**config.mk**
```make
export PLATFORM = asap7
export DESIGN_NAME = mc_controller
export DESIGN_NICKNAME = d
export VERILOG_FILES = /design/src/rtl/mc_controller.sv
export SDC_FILE = /design/constraint.sdc
export NUM_CORES = 1
export LEC_CHECK = 0
export BUFFER_PORTS_ARGS = -buffer_cell BUFx4_ASAP7_75t_R
export CAP_MARGIN = 5
export CORE_AREA = 2 2 9.2 9.4
export CORNER = BC
export DETAILED_ROUTE_END_ITERATION = 16
export DIE_AREA = 0 0 11.2 11.4
export PLACE_DENSITY_LB_ADDON = 0.08
export SYNTH_ARGS = -nofsm -noshare
export SYNTH_HDL_FRONTEND = slang
export SYNTH_SLANG_ARGS = --single-unit
```
**constraint.sdc**
```tcl
# times in ps, capacitances in fF
create_clock -name clk -period 176 [get_ports clk]
set_input_delay 35.2 -clock clk [delete_from_list [all_inputs] [get_ports clk]]
set_output_delay 35.2 -clock clk [all_outputs]
set_load 0.5 [all_outputs]
```
**src/rtl/mc_controller.sv**
```systemverilog
// Multicycle MIPS-style main controller.
// Moore FSM sequencing fetch/decode/execute/writeback; per-state controls are
// registered alongside the state, and the write strobes are gated by reset_n
// so they drop the instant reset is asserted.
module mc_controller (
    input  logic       clk,
    input  logic       reset_n,
    input  logic [5:0] op,
    input  logic [5:0] funct,
    input  logic       zero,
    output logic [2:0] alucontrol,
    output logic       alusrca,
    output logic [1:0] alusrcb,
    output logic [1:0] pcsrc,
    output logic       iord,
    output logic       irwrite,
    output logic       memwrite,
    output logic       regdst,
    output logic       memtoreg,
    output logic       regwrite,
    output logic       pcen,
    output logic [3:0] state
);

    typedef enum logic [3:0] {
        FETCH   = 4'd0,
        DECODE  = 4'd1,
        MEMADR  = 4'd2,
        MEMRD   = 4'd3,
        MEMWB   = 4'd4,
        MEMWR   = 4'd5,
        RTYPEEX = 4'd6,
        RTYPEWB = 4'd7,
        BEQEX   = 4'd8,
        ADDIEX  = 4'd9,
        ADDIWB  = 4'd10,
        JEX     = 4'd11
    } state_t;

    // ALU_NONE only appears for the unused state codes, which drive all zeros
    typedef enum logic [1:0] {
        ALU_ADD   = 2'd0,
        ALU_SUB   = 2'd1,
        ALU_FUNCT = 2'd2,
        ALU_NONE  = 2'd3
    } aluop_t;

    typedef struct packed {
        logic       alusrca;
        logic [1:0] alusrcb;
        logic [1:0] pcsrc;
        logic       iord;
        logic       irwrite;
        logic       memwrite;
        logic       regdst;
        logic       memtoreg;
        logic       regwrite;
        logic       pcwrite;
        logic       branch;
        aluop_t     aluop;
    } ctrl_t;

    localparam logic [5:0] OP_RTYPE = 6'b000000;
    localparam logic [5:0] OP_LW    = 6'b100011;
    localparam logic [5:0] OP_SW    = 6'b101011;
    localparam logic [5:0] OP_BEQ   = 6'b000100;
    localparam logic [5:0] OP_ADDI  = 6'b001000;
    localparam logic [5:0] OP_J     = 6'b000010;

    state_t r_state;
    state_t w_nextState;
    ctrl_t  r_ctrl;

    // Control word presented while the FSM sits in a given state
    function automatic ctrl_t ctrlFor(input state_t s);
        ctrl_t c;
        c       = '0;
        c.aluop = ALU_ADD;
        case (s)
            FETCH:   begin c.alusrcb = 2'b01; c.irwrite = 1'b1; c.pcwrite = 1'b1; end
            DECODE:  c.alusrcb = 2'b11;
            MEMADR:  begin c.alusrca = 1'b1; c.alusrcb = 2'b10; end
            MEMRD:   c.iord = 1'b1;
            MEMWB:   begin c.memtoreg = 1'b1; c.regwrite = 1'b1; end
            MEMWR:   begin c.iord = 1'b1; c.memwrite = 1'b1; end
            RTYPEEX: begin c.alusrca = 1'b1; c.aluop = ALU_FUNCT; end
            RTYPEWB: begin c.regdst = 1'b1; c.regwrite = 1'b1; end
            BEQEX:   begin c.alusrca = 1'b1; c.aluop = ALU_SUB; c.pcsrc = 2'b01; c.branch = 1'b1; end
            ADDIEX:  begin c.alusrca = 1'b1; c.alusrcb = 2'b10; end
            ADDIWB:  c.regwrite = 1'b1;
            JEX:     begin c.pcsrc = 2'b10; c.pcwrite = 1'b1; end
            default: c.aluop = ALU_NONE;
        endcase
        return c;
    endfunction

    // Next-state selection; unknown opcodes fall back to FETCH as a nop
    always_comb begin
        w_nextState = FETCH;
        case (r_state)
            FETCH:   w_nextState = DECODE;
            DECODE: begin
                case (op)
                    OP_LW, OP_SW: w_nextState = MEMADR;
                    OP_RTYPE:     w_nextState = RTYPEEX;
                    OP_BEQ:       w_nextState = BEQEX;
                    OP_ADDI:      w_nextState = ADDIEX;
                    OP_J:         w_nextState = JEX;
                    default:      w_nextState = FETCH;
                endcase
            end
            MEMADR:  w_nextState = (op == OP_LW) ? MEMRD : MEMWR;
            MEMRD:   w_nextState = MEMWB;
            RTYPEEX: w_nextState = RTYPEWB;
            ADDIEX:  w_nextState = ADDIWB;
            default: w_nextState = FETCH;
        endcase
    end

    // State register plus the control word for the state being entered
    always_ff @(posedge clk or negedge reset_n) begin
        if (!reset_n) begin
            r_state <= FETCH;
            r_ctrl  <= ctrlFor(FETCH);
        end else begin
            r_state <= w_nextState;
            r_ctrl  <= ctrlFor(w_nextState);
        end
    end

    // ALU select; funct only matters while the R-type execute word is active
    always_comb begin
        alucontrol = 3'b000;
        case (r_ctrl.aluop)
            ALU_ADD: alucontrol = 3'b010;
            ALU_SUB: alucontrol = 3'b110;
            ALU_FUNCT: begin
                case (funct)
                    6'b100000: alucontrol = 3'b010;
                    6'b100010: alucontrol = 3'b110;
                    6'b100100: alucontrol = 3'b000;
                    6'b100101: alucontrol = 3'b001;
                    6'b101010: alucontrol = 3'b111;
                    default:   alucontrol = 3'b010;
                endcase
            end
            default: alucontrol = 3'b000;
        endcase
    end

    assign state    = r_state;
    assign alusrca  = r_ctrl.alusrca;
    assign alusrcb  = r_ctrl.alusrcb;
    assign pcsrc    = r_ctrl.pcsrc;
    assign iord     = r_ctrl.iord;
    assign regdst   = r_ctrl.regdst;
    assign memtoreg = r_ctrl.memtoreg;
    assign irwrite  = r_ctrl.irwrite  & reset_n;
    assign memwrite = r_ctrl.memwrite & reset_n;
    assign regwrite = r_ctrl.regwrite & reset_n;
    assign pcen     = reset_n & (r_ctrl.pcwrite | (r_ctrl.branch & zero));

endmodule

```
==> results by group, run 1 <==
Finish
  – Post-Layout Cell Count: 240
  – Fin area: 23.4 um2
  – Share of cells above drive strength 1: 0.516
  – Ant. Diodes: 0
  – Area Overhead vs Synth: 56.8%
  – Fin nets: about 200

Clock network
  – Clock Latency Late Sink: ~33 ps
  – Worst-path clk slew: 23 ps
  – TritonCTS clock tree: done
  – H-tree depth: 1
  – Clock root cell: BUFx2
  – CTS max path bufs: 2
  – CTS Buf Count: 3
  – Num Clock Sinks: 17

Placed design
  – Dpl cells: about 230
  – IO buf count: 33
  – RePlAce Congestion: between 0.5 and 0.6
  – DP Wirelength: 304 um
  – DP Worst Slack: -13.0 ps
  – Post-DP Area: roughly 22 um2

Route
  – DRT antenna net count: 0
  – Routed wire length per instance: around 1.5 um
  – Drt first pass iters: 4
  – Post-route DRC: 0
  – Detailed Route Iter0 Violations: 28
  – Via density per instance: ~4.7
  – DR vias: around 1,100
  – Post-Route WL: 352 um

Worst setup path
  – CP delay by family, top: flip-flops
  – Crit-path cells: INVx1 -> AND4x1 -> AO32x1 -> BUFx4f
  – Critical-path top delay cell: DFFASRHQNx1
  – Worst Setup End Kind: output pin
  – Reg-to-Reg End: alusrcb[1]
  – RR Startpoint: state[0]
  – WP data required: approximately 140 ps
  – Buf/Inv on CP: 2
  – Critical path launch point type: register
  – Register-to-register setup slack: -4 ps
  – Largest fanout on the critical path: 2
  – Data arrival, critical path: approximately 150 ps
  – Cell count of the worst reg-to-reg path: 7
  – Crit Path Category: reg2out
  – Slowest stage delay, CP: 45 ps

Logic synthesis
  – Yosys top cell by area: DFFASRHQNx1
  – Compound-Gate Fraction of Synth Area: 0.110
  – Synth Instances: roughly 110
  – Register area share after synthesis: 0.432
  – Top-area cell type share of the netlist area: 0.432
  – Syn_area_per_cell: about 0.13 um2
  – Combinational family with the most area after synthesis: simple AND/OR/NAND/NOR gates
  – Mapped Area: about 15 um2
  – Ranking of synthesized cells by area: DFFASRHQNx1 43%, INVx1 6.7%, AND4x1 4.8%
  – Most used flip-flop cell after synthesis: DFFASRHQNx1
  – Adder-Cell Fraction of Synth Area: 0
  – Yosys warns: 1
  – Number of distinct library cells after synthesis: 33
  – Synthesized flop and latch total: 17
  – Synth async-reset ratio: 1.00
  – Simple-Gate Fraction of Synth Area: 0.279
  – XOR/XNOR Fraction of Synth Area: 0.0215

Timing
  – Worst setup margin: -6.01 ps
  – Fin crit period: approximately 180 ps
  – Slew headroom: 0.884
  – Fin Hold WS: 11.0 ps
  – Fin crit share: 1.03
  – Slew Limit Fails: 0
  – Worst slew pin tran: between 30 and 40 ps
  – Hold Vio Cnt, Final: 0
  – Final setup viols: 6
  – F_max: between 5000 and 6000 MHz
  – RSZ-0062 raised after global routing: true
  – Clock skew: between 3 and 4 ps

Power
  – Total power: 0.598 mW
  – PwrDens: between 20,000 and 30,000 mW/mm2
  – Worst vdd rail ir drop: between 0.004 and 0.005 V
  – Leak Pwr: 14.7 nW

GRT
  – Pin count of the biggest net entering global routing: 13
  – GRT Residual Overflow: 0
  – Tot GR Track Use: 0.0338
  – First-pass GRT wire length: ~560 um
  – Vias in the first global route: 1,105

Die
  – Num rows: 26
  – Die Ht: 11.4 um
  – Core box area: 50.0 um2
  – Initial Util: 0.298
  – Top-level port count: 34
  – Total die area: roughly 130 um2
  – Die width: roughly 11 um

Outcome
  – Failing checks: negative setup slack
  – Status: complete, but fails checks

Flow run
  – Max-cap violation count: 0

Worst hold path
  – HP Class: in2async
-- worst max path at each step --
stage | from | slack (ps) | depth (start not counted) | end
CTS | r_ctrl[1] | -6 | 4 | alucontrol[2]
floorplan | state[0] | -4 | 7 | alusrcb[1]
global placement | op[2] | -12 | 7 | r_ctrl[3]
global route | r_ctrl[1] | -13 | 4 | alucontrol[2]
detailed placement | op[2] | -13 | 7 | r_ctrl[3]
finish | r_ctrl[1] | -6 | 4 | alucontrol[2]
-- placed cells by master (no fill, tap or decap), drive strengths merged, types with 2 or more instances in the layout --
cell type / n
BUF: 68
NOR2: 3
AND4: 7
TIEHI: 17
AO21: 4
INV: 29
OAI21: 3
OR2: 5
DFFASRHQN: 17
AND2: 7
AND3: 9
OA21: 3
OR3: 6
AND5: 2
-- sequential cells by signal (all words and copies together) (netlist names) --
signal,cells
r_ctrl,6
state,4
alusrcb,2
alusrca,1
iord,1
memtoreg,1
pcsrc,1
regdst,1
-- what timing repair did --
| action | CTS | global route |
|---|---|---|
| endpoints found under the hold margin | 6 | 0 |
| setup endpoints to repair | 7 | 9 |
| resized for setup | 5 | 4 |
| hold buffers | 1 | 0 |
| setup buffers | 5 | 2 |
| pin swaps | 7 | 3 |
-- metal layers --
| metal | routed length, um | track usage |
|---|---|---|
| M7 | 0 | 0 |
| M3 | 162 | 0.0648 |
| M5 | 9 | 0.0125 |
| M4 | 37 | 0.0186 |
| M2 | 142 | 0.0694 |
| M6 | 0 | 0 |
-- cell families after synthesis --
group                     count (synthesis)
and+or+nand+nor                          41
buffers and inverters                    37
DFF                                      17
AOI/OAI and AO/OA                        14
xor gates and xnor gates                  2
other                                     1
-- cell type report --
class	instances	area, um2
clock buffers	4	0.452
fillers	285	26.7
flip-flops and latches	17	6.44
inverters	29	1.56
multi-input cells	57	6.28
well taps	52	1.52
repair buffers	64	6.39
tie cells	17	0.744
-- per-stage QoR --
stage,TNS [ps],util
finish,-17.6,0.467
detailed placement,-43.3,0.441
global route,-50.6,0.467
global placement,-40.9,0.441
floorplan,-5.73,-
CTS,-18.0,0.463
-- cell usage after synthesis (2+ instances only) --
| cell | number |
|---|---|
| AND2x2 | 7 |
| DFFASRHQNx1 | 17 |
| AND3x1 | 7 |
| INVx1 | 23 |
| OA21x2 | 3 |
| INVx3 | 3 |
| NOR2x1 | 3 |
| OR2x2 | 5 |
| OAI21x1 | 3 |
| AO21x1 | 4 |
| AND4x1 | 7 |
| OR3x1 | 5 |
| BUFx6f | 2 |
| BUFx2 | 4 |
-- report_power, final --
group	internal, mW	leakage [nW]	switching, mW
Combinational	0.193	12.5	0.132
Clock	0.0613	0.359	0.0471
Sequential	0.152	1.81	0.0123
Note: power is estimated with default switching activity, not from simulation.
==> inputs of run 2 (changes only) <==
--- a/config.mk
+++ b/config.mk
@@ -12,6 +12,7 @@
 export DETAILED_ROUTE_END_ITERATION = 16
 export DIE_AREA = 0 0 11.2 11.4
 export PLACE_DENSITY_LB_ADDON = 0.08
+export REMOVE_ABC_BUFFERS = 1
 export SYNTH_ARGS = -nofsm -noshare
 export SYNTH_HDL_FRONTEND = slang
 export SYNTH_SLANG_ARGS = --single-unit
==> run 2 against run 1 <==
  * The flow still finishes with violations (negative setup slack)
  * Via count grew 4.4%
  * First-iteration DRC count fell by 39%
  * Core utilization decreased by 0.058 points
  * Wire length fell by 5.7%
  * Worst hold slack improved by 2.3 ps
  * Design area decreased by 0.12%
  * Clock power decreased by 31%
  * Total power fell by 2.8%
  * Fmax is 1.4% lower
  * Clock skew decreased by 1.1 ps
  * Critical path depth unchanged
  * Critical path type unchanged
  * Highest routed layer unchanged
==> results by group, run 2 (synthesized netlist as in run 1, its figures left out) <==
Clock network
  – CTS max path bufs: 2 (unchanged)
  – Clock root cell: BUFx2
  – Worst-path clk slew: 21 ps (-2 ps)
  – Clock Latency Late Sink: 32 ps (about the same)
  – TritonCTS clock tree: done
  – Num Clock Sinks: 17 (unchanged)
  – CTS Buf Count: 3 (unchanged)
  – H-tree depth: 1 (unchanged)

Timing
  – Worst slew pin tran: 44.5 ps (+7.35 ps)
  – Final setup viols: 6 (unchanged)
  – Hold Vio Cnt, Final: 0 (unchanged)
  – Clock skew: 2.06 ps (-1.08 ps)
  – Fin crit period: 185 ps (+2.61 ps)
  – Worst setup margin: -8.61 ps (-2.61 ps)
  – Fin crit share: 1.05 (+0.0148)
  – Slew headroom: 0.861 (-0.0230)
  – RSZ-0062 raised after global routing: true
  – Slew Limit Fails: 0 (unchanged)
  – F_max: 5420 MHz (-1.4%)

Worst setup path
  – Cell count of the worst reg-to-reg path: 7 (unchanged)
  – Largest fanout on the critical path: 2 (unchanged)
  – Crit Path Category: reg2out
  – RR Startpoint: state[1]
  – End point of the critical path: alucontrol[2]
  – Data arrival, critical path: 149 ps (+3 ps)
  – Worst Setup End Kind: output pin
  – Critical path launch point type: register
  – Critical path startpoint: r_ctrl[1]
  – Reg-to-Reg End: alusrcb[1]
  – WP data required: 141 ps (about the same)
  – Register-to-register setup slack: -6 ps (-2 ps)

Flow run
  – Max-cap violation count: 0 (unchanged)

Die
  – Total die area: 128 um2 (unchanged)
  – Top-level port count: 34 (unchanged)
  – Core box area: 50.0 um2 (unchanged)
  – Num rows: 26 (unchanged)
  – Die width: 11.2 um (unchanged)
  – Initial Util: 0.298 (unchanged)
  – Die Ht: 11.4 um (unchanged)

Power
  – Int Pwr: 0.391 mW (-3.7%)
  – Comb power frac: 0.587 (+0.043)
  – Net Sw Power: 0.190 mW (-0.83%)
  – Leak Pwr: 14.5 nW (-1.2%)
  – Clock power share: 0.127 (-0.054)
  – Total power: 0.581 mW (-2.8%)
  – Sequential share of power: 0.285 (+0.010)
  – Sw Share: 0.327 (+0.00650)
  – PwrDens: 24,900 mW/mm2 (-2.7%)
  – Worst vdd rail ir drop: 0.00495 V (+11%)

Finish
  – Fin area: 23.4 um2 (-0.12%)
  – Fillers: 270 (-5.3%)
  – Max reg flops: 6 (unchanged)
  – Area occupied by multi-input gates: 6.24 um2 (-0.70%)
  – Fin util: 0.467 (-0.000583)
  – Reg area: 6.44 um2 (unchanged)
  – Commonest cells after routing, fill and taps aside: 28 x BUFx4, 26 x BUFx3, 21 x INVx1
  – Commonest non-fill, non-tap cell in the layout: BUFx4
  – Biggest register: r_ctrl
  – Post-Layout Cell Count: 241 (+0.42%)
  – Fin nets: 205 (+0.49%)
  – Ant. Diodes: 0 (unchanged)
  – Area Overhead vs Synth: 56.6%
  – Share of cells above drive strength 1: 0.524 (+0.00785)

Placed design
  – IO buf count: 33 (unchanged)
  – DP Worst Slack: -15.0 ps (-2.01 ps)
  – DP Wirelength: 289 um (-5.1%)
  – Post-DP Area: 22.1 um2 (+0.20%)
  – Dpl cells: 231 (+1.3%)
  – RePlAce Congestion: 0.503 (-3.3%)

GRT
  – Tot GR Track Use: 0.0318 (-0.00205)
  – Vias in the first global route: 1,123 (+1.6%)
  – First-pass GRT wire length: 527 um (-5.2%)
  – GRT Residual Overflow: 0 (unchanged)
  – Pin count of the biggest net entering global routing: 15 (+2)

Route
  – Drt first pass iters: 2 (-2)
  – M2 Routed Length: 138 um (-2.8%)
  – Detailed Route Iter0 Violations: 17 (-39%)
  – Wire length on M4: 20 um (-46%)
  – DR vias: 1,186 (+4.4%)
  – Post-Route WL: 332 um (-5.7%)
  – Post-route DRC: 0 (unchanged)
  – DRT antenna net count: 0 (unchanged)
  – Routed wire length per instance: 1.38 um (-6.1%)
  – M3 wire len: 162 um (unchanged)
  – Via density per instance: 4.92 (+4.0%)

Outcome
  – Status: complete, but fails checks
  – Failing checks: negative setup slack

Worst hold path
  – HP Class: in2async
==> run 2: cell types whose count changed in the layout (fill, tap and decap cells not counted) <==
cell	change
INVx4	-1
BUFx6f	+2
BUFx4	-1
BUFx2	+1
AND2x4	-1
AND2x2	+1
INVx3	+1
AND3x2	+1
AND3x1	-1
BUFx12	-1
==> run 2: worst max-delay path: stages (launching register included) <==
cell and delay, ps:
DFFASRHQNx1 46, INVx1 12, AND4x1 25, AO32x1 21
BUFx4f 13
==> run 2: cell type report <==
cell class,count,share of cell area
clock buffer,4,0.0125
inverter,29,0.0662
multi-input combinational,57,0.267
sequential,17,0.276
tap,52,0.0649
tie,17,0.0318
timing repair buffer,65,0.282
==> run 2: how the worst min path moves through the flow <==
stage	from	endpoint	slack (ps)	cells after the start
5_1_grt	reset_n	r_ctrl[1]	11	2
6_report	reset_n	r_ctrl[0]	13	2
3_5_place_dp	reset_n	r_ctrl[0]	45	1
2_1_floorplan	reset_n	alusrcb[0]	9	0
4_1_cts	reset_n	r_ctrl[1]	0.3	1
3_3_place_gp	reset_n	r_ctrl[0]	45	1
==> run 2: through the flow <==
stage	TNS (ps)	hold slack (ps)
6_report	-28.6	13.3
5_1_grt	-67.5	11.2
4_1_cts	-35.2	0.299
3_5_place_dp	-43.7	44.8
3_3_place_gp	-40.4	44.7
2_1_floorplan	-69.2	9.41
==> run 2: what timing repair did <==
item,CTS,global route
pin swaps,10,8
gates resized for setup,10,3
setup endpoints to repair,8,9
hold endpoints to repair,0,3
hold buffers,0,1
setup buffers,3,2
==> run 2: routing by layer <==
layer  vias to the layer above  global-route usage  part of all wire
M1                         493                   -                 -
M2                         628              0.0664              0.42
M3                          50              0.0629              0.49
M4                          15              0.0123             0.060
M5                           0              0.0129             0.030
M6                           0                   0                 0
M7                           -                   0                 0
==> run 2: power groups by stage <==
stage | registers (mW) | logic (mW) | clock network, mW
2_1_floorplan | 0.186 | 0.145 | 0
3_3_place_gp | 0.169 | 0.319 | 0
3_5_place_dp | 0.169 | 0.320 | 0
4_1_cts | 0.166 | 0.342 | 0.0776
5_1_grt | 0.167 | 0.356 | 0.0817
6_report | 0.166 | 0.341 | 0.0740
==> inputs of run 3 (changes only) <==
--- a/config.mk
+++ b/config.mk
@@ -9,6 +9,7 @@
 export CAP_MARGIN = 5
 export CORE_AREA = 2 2 9.2 9.4
 export CORNER = BC
+export CTS_BUF_LIST = BUFx16f_ASAP7_75t_R
 export DETAILED_ROUTE_END_ITERATION = 16
 export DIE_AREA = 0 0 11.2 11.4
 export PLACE_DENSITY_LB_ADDON = 0.08
==> run 3 against run 2 <==
  * The flow still finishes with violations (negative setup slack)
  * Cell count decreased by 1.2%
  * Combinational power decreased by 6.5%
  * Sequential share of layout area decreased by 0.069 points
  * Register-to-register slack about the same
  * Critical path depth increased by 3
  * Clock skew decreased by 0.95 ps
  * Critical path type is now reg2reg
  * Largest cell class is now sequential cells
  * Highest routed layer unchanged
==> results by group, run 3 (synthesized netlist as in run 1, its figures left out) <==
Timing
  – Slew Limit Fails: 0 (unchanged)
  – Worst slew pin tran: 44.3 ps (-0.196 ps)
  – Slew headroom: 0.862 (about the same)
  – Worst setup margin: -5.36 ps (+3.26 ps)
  – Final setup viols: 4 (-2)
  – Clock skew: 1.11 ps (-0.946 ps)
  – F_max: 5510 MHz (+1.8%)
  – Fin crit share: 1.03 (-0.0185)
  – Hold Vio Cnt, Final: 0 (unchanged)
  – Fin crit period: 181 ps (-3.26 ps)
  – RSZ-0062 raised after global routing: true

Route
  – Post-route DRC: 0 (unchanged)
  – Routed wire length per instance: 1.40 um (+1.6%)
  – Detailed Route Iter0 Violations: 36 (+19)
  – DR vias: 1,197 (+0.93%)
  – Drt first pass iters: 2 (unchanged)
  – Via density per instance: 5.03 (+2.2%)
  – Post-Route WL: 333 um (+0.30%)
  – DRT antenna net count: 0 (unchanged)

Placed design
  – IO buf count: 33 (unchanged)
  – RePlAce Congestion: 0.503 (unchanged)
  – DP Worst Slack: -15.0 ps (unchanged)
  – DP Wirelength: 289 um (unchanged)

GRT
  – Vias in the first global route: 1,107 (-1.4%)
  – First-pass GRT wire length: 523 um (-0.76%)
  – Pin count of the biggest net entering global routing: 15 (unchanged)
  – M2 usage: 0.0658 (-0.000560)
  – GRT Residual Overflow: 0 (unchanged)
  – M4 Track Usage GR: 0.0129 (+0.000631)
  – GRT Max-Usage Layer: M2
  – Global routing M3 resource utilization: 0.0622 (-0.000699)
  – Tot GR Track Use: 0.0320 (+0.000216)

Clock network
  – Worst-path clk slew: 7 ps (-14 ps)
  – TritonCTS clock tree: done
  – Clock root cell: BUFx16f
  – Num Clock Sinks: 17 (unchanged)
  – CTS Buf Count: 3 (unchanged)
  – CTS max path bufs: 2 (unchanged)
  – Clock Latency Late Sink: 28 ps (-4 ps)
  – H-tree depth: 1 (unchanged)

Flow run
  – Max-cap violation count: 0 (unchanged)

Die
  – Core box area: 50.0 um2 (unchanged)
  – Initial Util: 0.298 (unchanged)
  – Num rows: 26 (unchanged)
  – Die width: 11.2 um (unchanged)
  – Die Ht: 11.4 um (unchanged)
  – Total die area: 128 um2 (unchanged)
  – Top-level port count: 34 (unchanged)

Finish
  – Biggest register: r_ctrl
  – Fillers: 268 (-0.74%)
  – Reg area: 6.44 um2 (unchanged)
  – Area Overhead vs Synth: 57.0%
  – Commonest cells after routing, fill and taps aside: 31 x BUFx4, 27 x BUFx3, 23 x INVx1
  – Ant. Diodes: 0 (unchanged)
  – Area occupied by multi-input gates: 6.12 um2 (-1.9%)
  – Share of cells above drive strength 1: 0.500 (-0.0238)
  – Fin nets: 202 (-1.5%)
  – Max reg flops: 6 (unchanged)
  – Commonest non-fill, non-tap cell in the layout: BUFx4
  – Fin util: 0.468 (+0.00117)

Worst setup path
  – Register-to-register setup slack: -5 ps (about the same)
  – Cell count of the worst reg-to-reg path: 7 (unchanged)
  – Critical-path top delay cell: DFFASRHQNx1
  – CP delay by family, top: simple AND/OR/NAND/NOR gates
  – Reg-to-Reg End: alusrcb[1]
  – Data arrival, critical path: 196 ps (+47 ps)
  – RR Startpoint: state[0]
  – Slowest stage delay, CP: 41 ps (-5 ps)
  – Worst Setup End Kind: register
  – Largest fanout on the critical path: 5 (+3)
  – WP data required: 191 ps (+50 ps)
  – Buf/Inv on CP: 3 (+1)
  – Crit-path cells: BUFx6f -> INVx8 -> AND5x2 -> AOI221x1 -> INVx3 -> AND4x1 -> OR2x2
  – Critical path launch point type: register
  – Crit Path Category: reg2reg

Power
  – PwrDens: 29,900 mW/mm2 (+20%)
  – Leak Pwr: 14.5 nW (about the same)
  – Worst vdd rail ir drop: 0.00740 V (+49%)

Outcome
  – Failing checks: negative setup slack
  – Status: complete, but fails checks

Worst hold path
  – HP Class: in2async
==> run 3: cell count changes in the layout (fill, tap and decap cells not counted), sizes merged <==
cell / change
BUF: -4
INV: +1
==> run 3: how the worst max path moves through the flow <==
stage	startpoint	end	slack, ps	cells after the start
after floorplan	state[0]	alusrcb[1]	-24	6
after global placement	op[2]	r_ctrl[3]	-13	7
after detailed placement	op[2]	r_ctrl[3]	-15	7
after CTS	state[0]	alusrcb[1]	-6	7
after global routing	state[0]	alusrcb[1]	-11	7
final	state[0]	alusrcb[1]	-5	7
==> run 3: layout make-up <==
class                   count  share of cell area
tie cells                  17              0.0318
inverters                  29              0.0654
well taps                  52              0.0648
clock buffers               3              0.0411
repair buffers             62               0.258
multi-input cells          57               0.262
flip-flops and latches     17               0.275
clock inverters             1             0.00187
==> run 3: power by group <==
group	switching [mW]	leakage [nW]	internal [mW]	total, mW
clock network	0.0576	0.995	0.157	0.214
registers	0.0135	1.81	0.154	0.168
logic	0.128	11.7	0.191	0.319
==> run 3: routing by layer <==
metal	wire length, um	up-vias
M1	-	487
M2	139	632
M3	159	59
M4	21	19
M5	12	0
M6	0	0
M7	0	-
==> run 3: repair_timing <==
action / 4_1_cts / 5_1_grt
hold buffers: 0 / 0
gates resized for setup: 2 / 1
setup endpoints to repair: 6 / 7
setup buffers: 1 / 2
pin swaps: 6 / 6
==> run 3: through the flow <==
stage	hold WS (ps)	instances	total power [mW]	cell area [um2]	TNS [ps]
finish	11.2	238	0.701	23.4	-12.4
floorplan	9.41	120	0.332	14.8	-69.2
CTS	10.0	236	0.707	23.2	-16.4
global route	10.2	238	0.726	23.4	-36.5
detailed placement	44.8	231	0.490	22.1	-43.7
global placement	44.7	231	0.488	22.1	-40.4
==> run 3: worst register-to-register path, stage by stage (launching register included) <==
cell and delay, ps:
DFFASRHQNx1 41, BUFx6f 18, INVx8 8, AND5x2 26, AOI221x1 21, INVx3 13
AND4x1 26, OR2x2 16
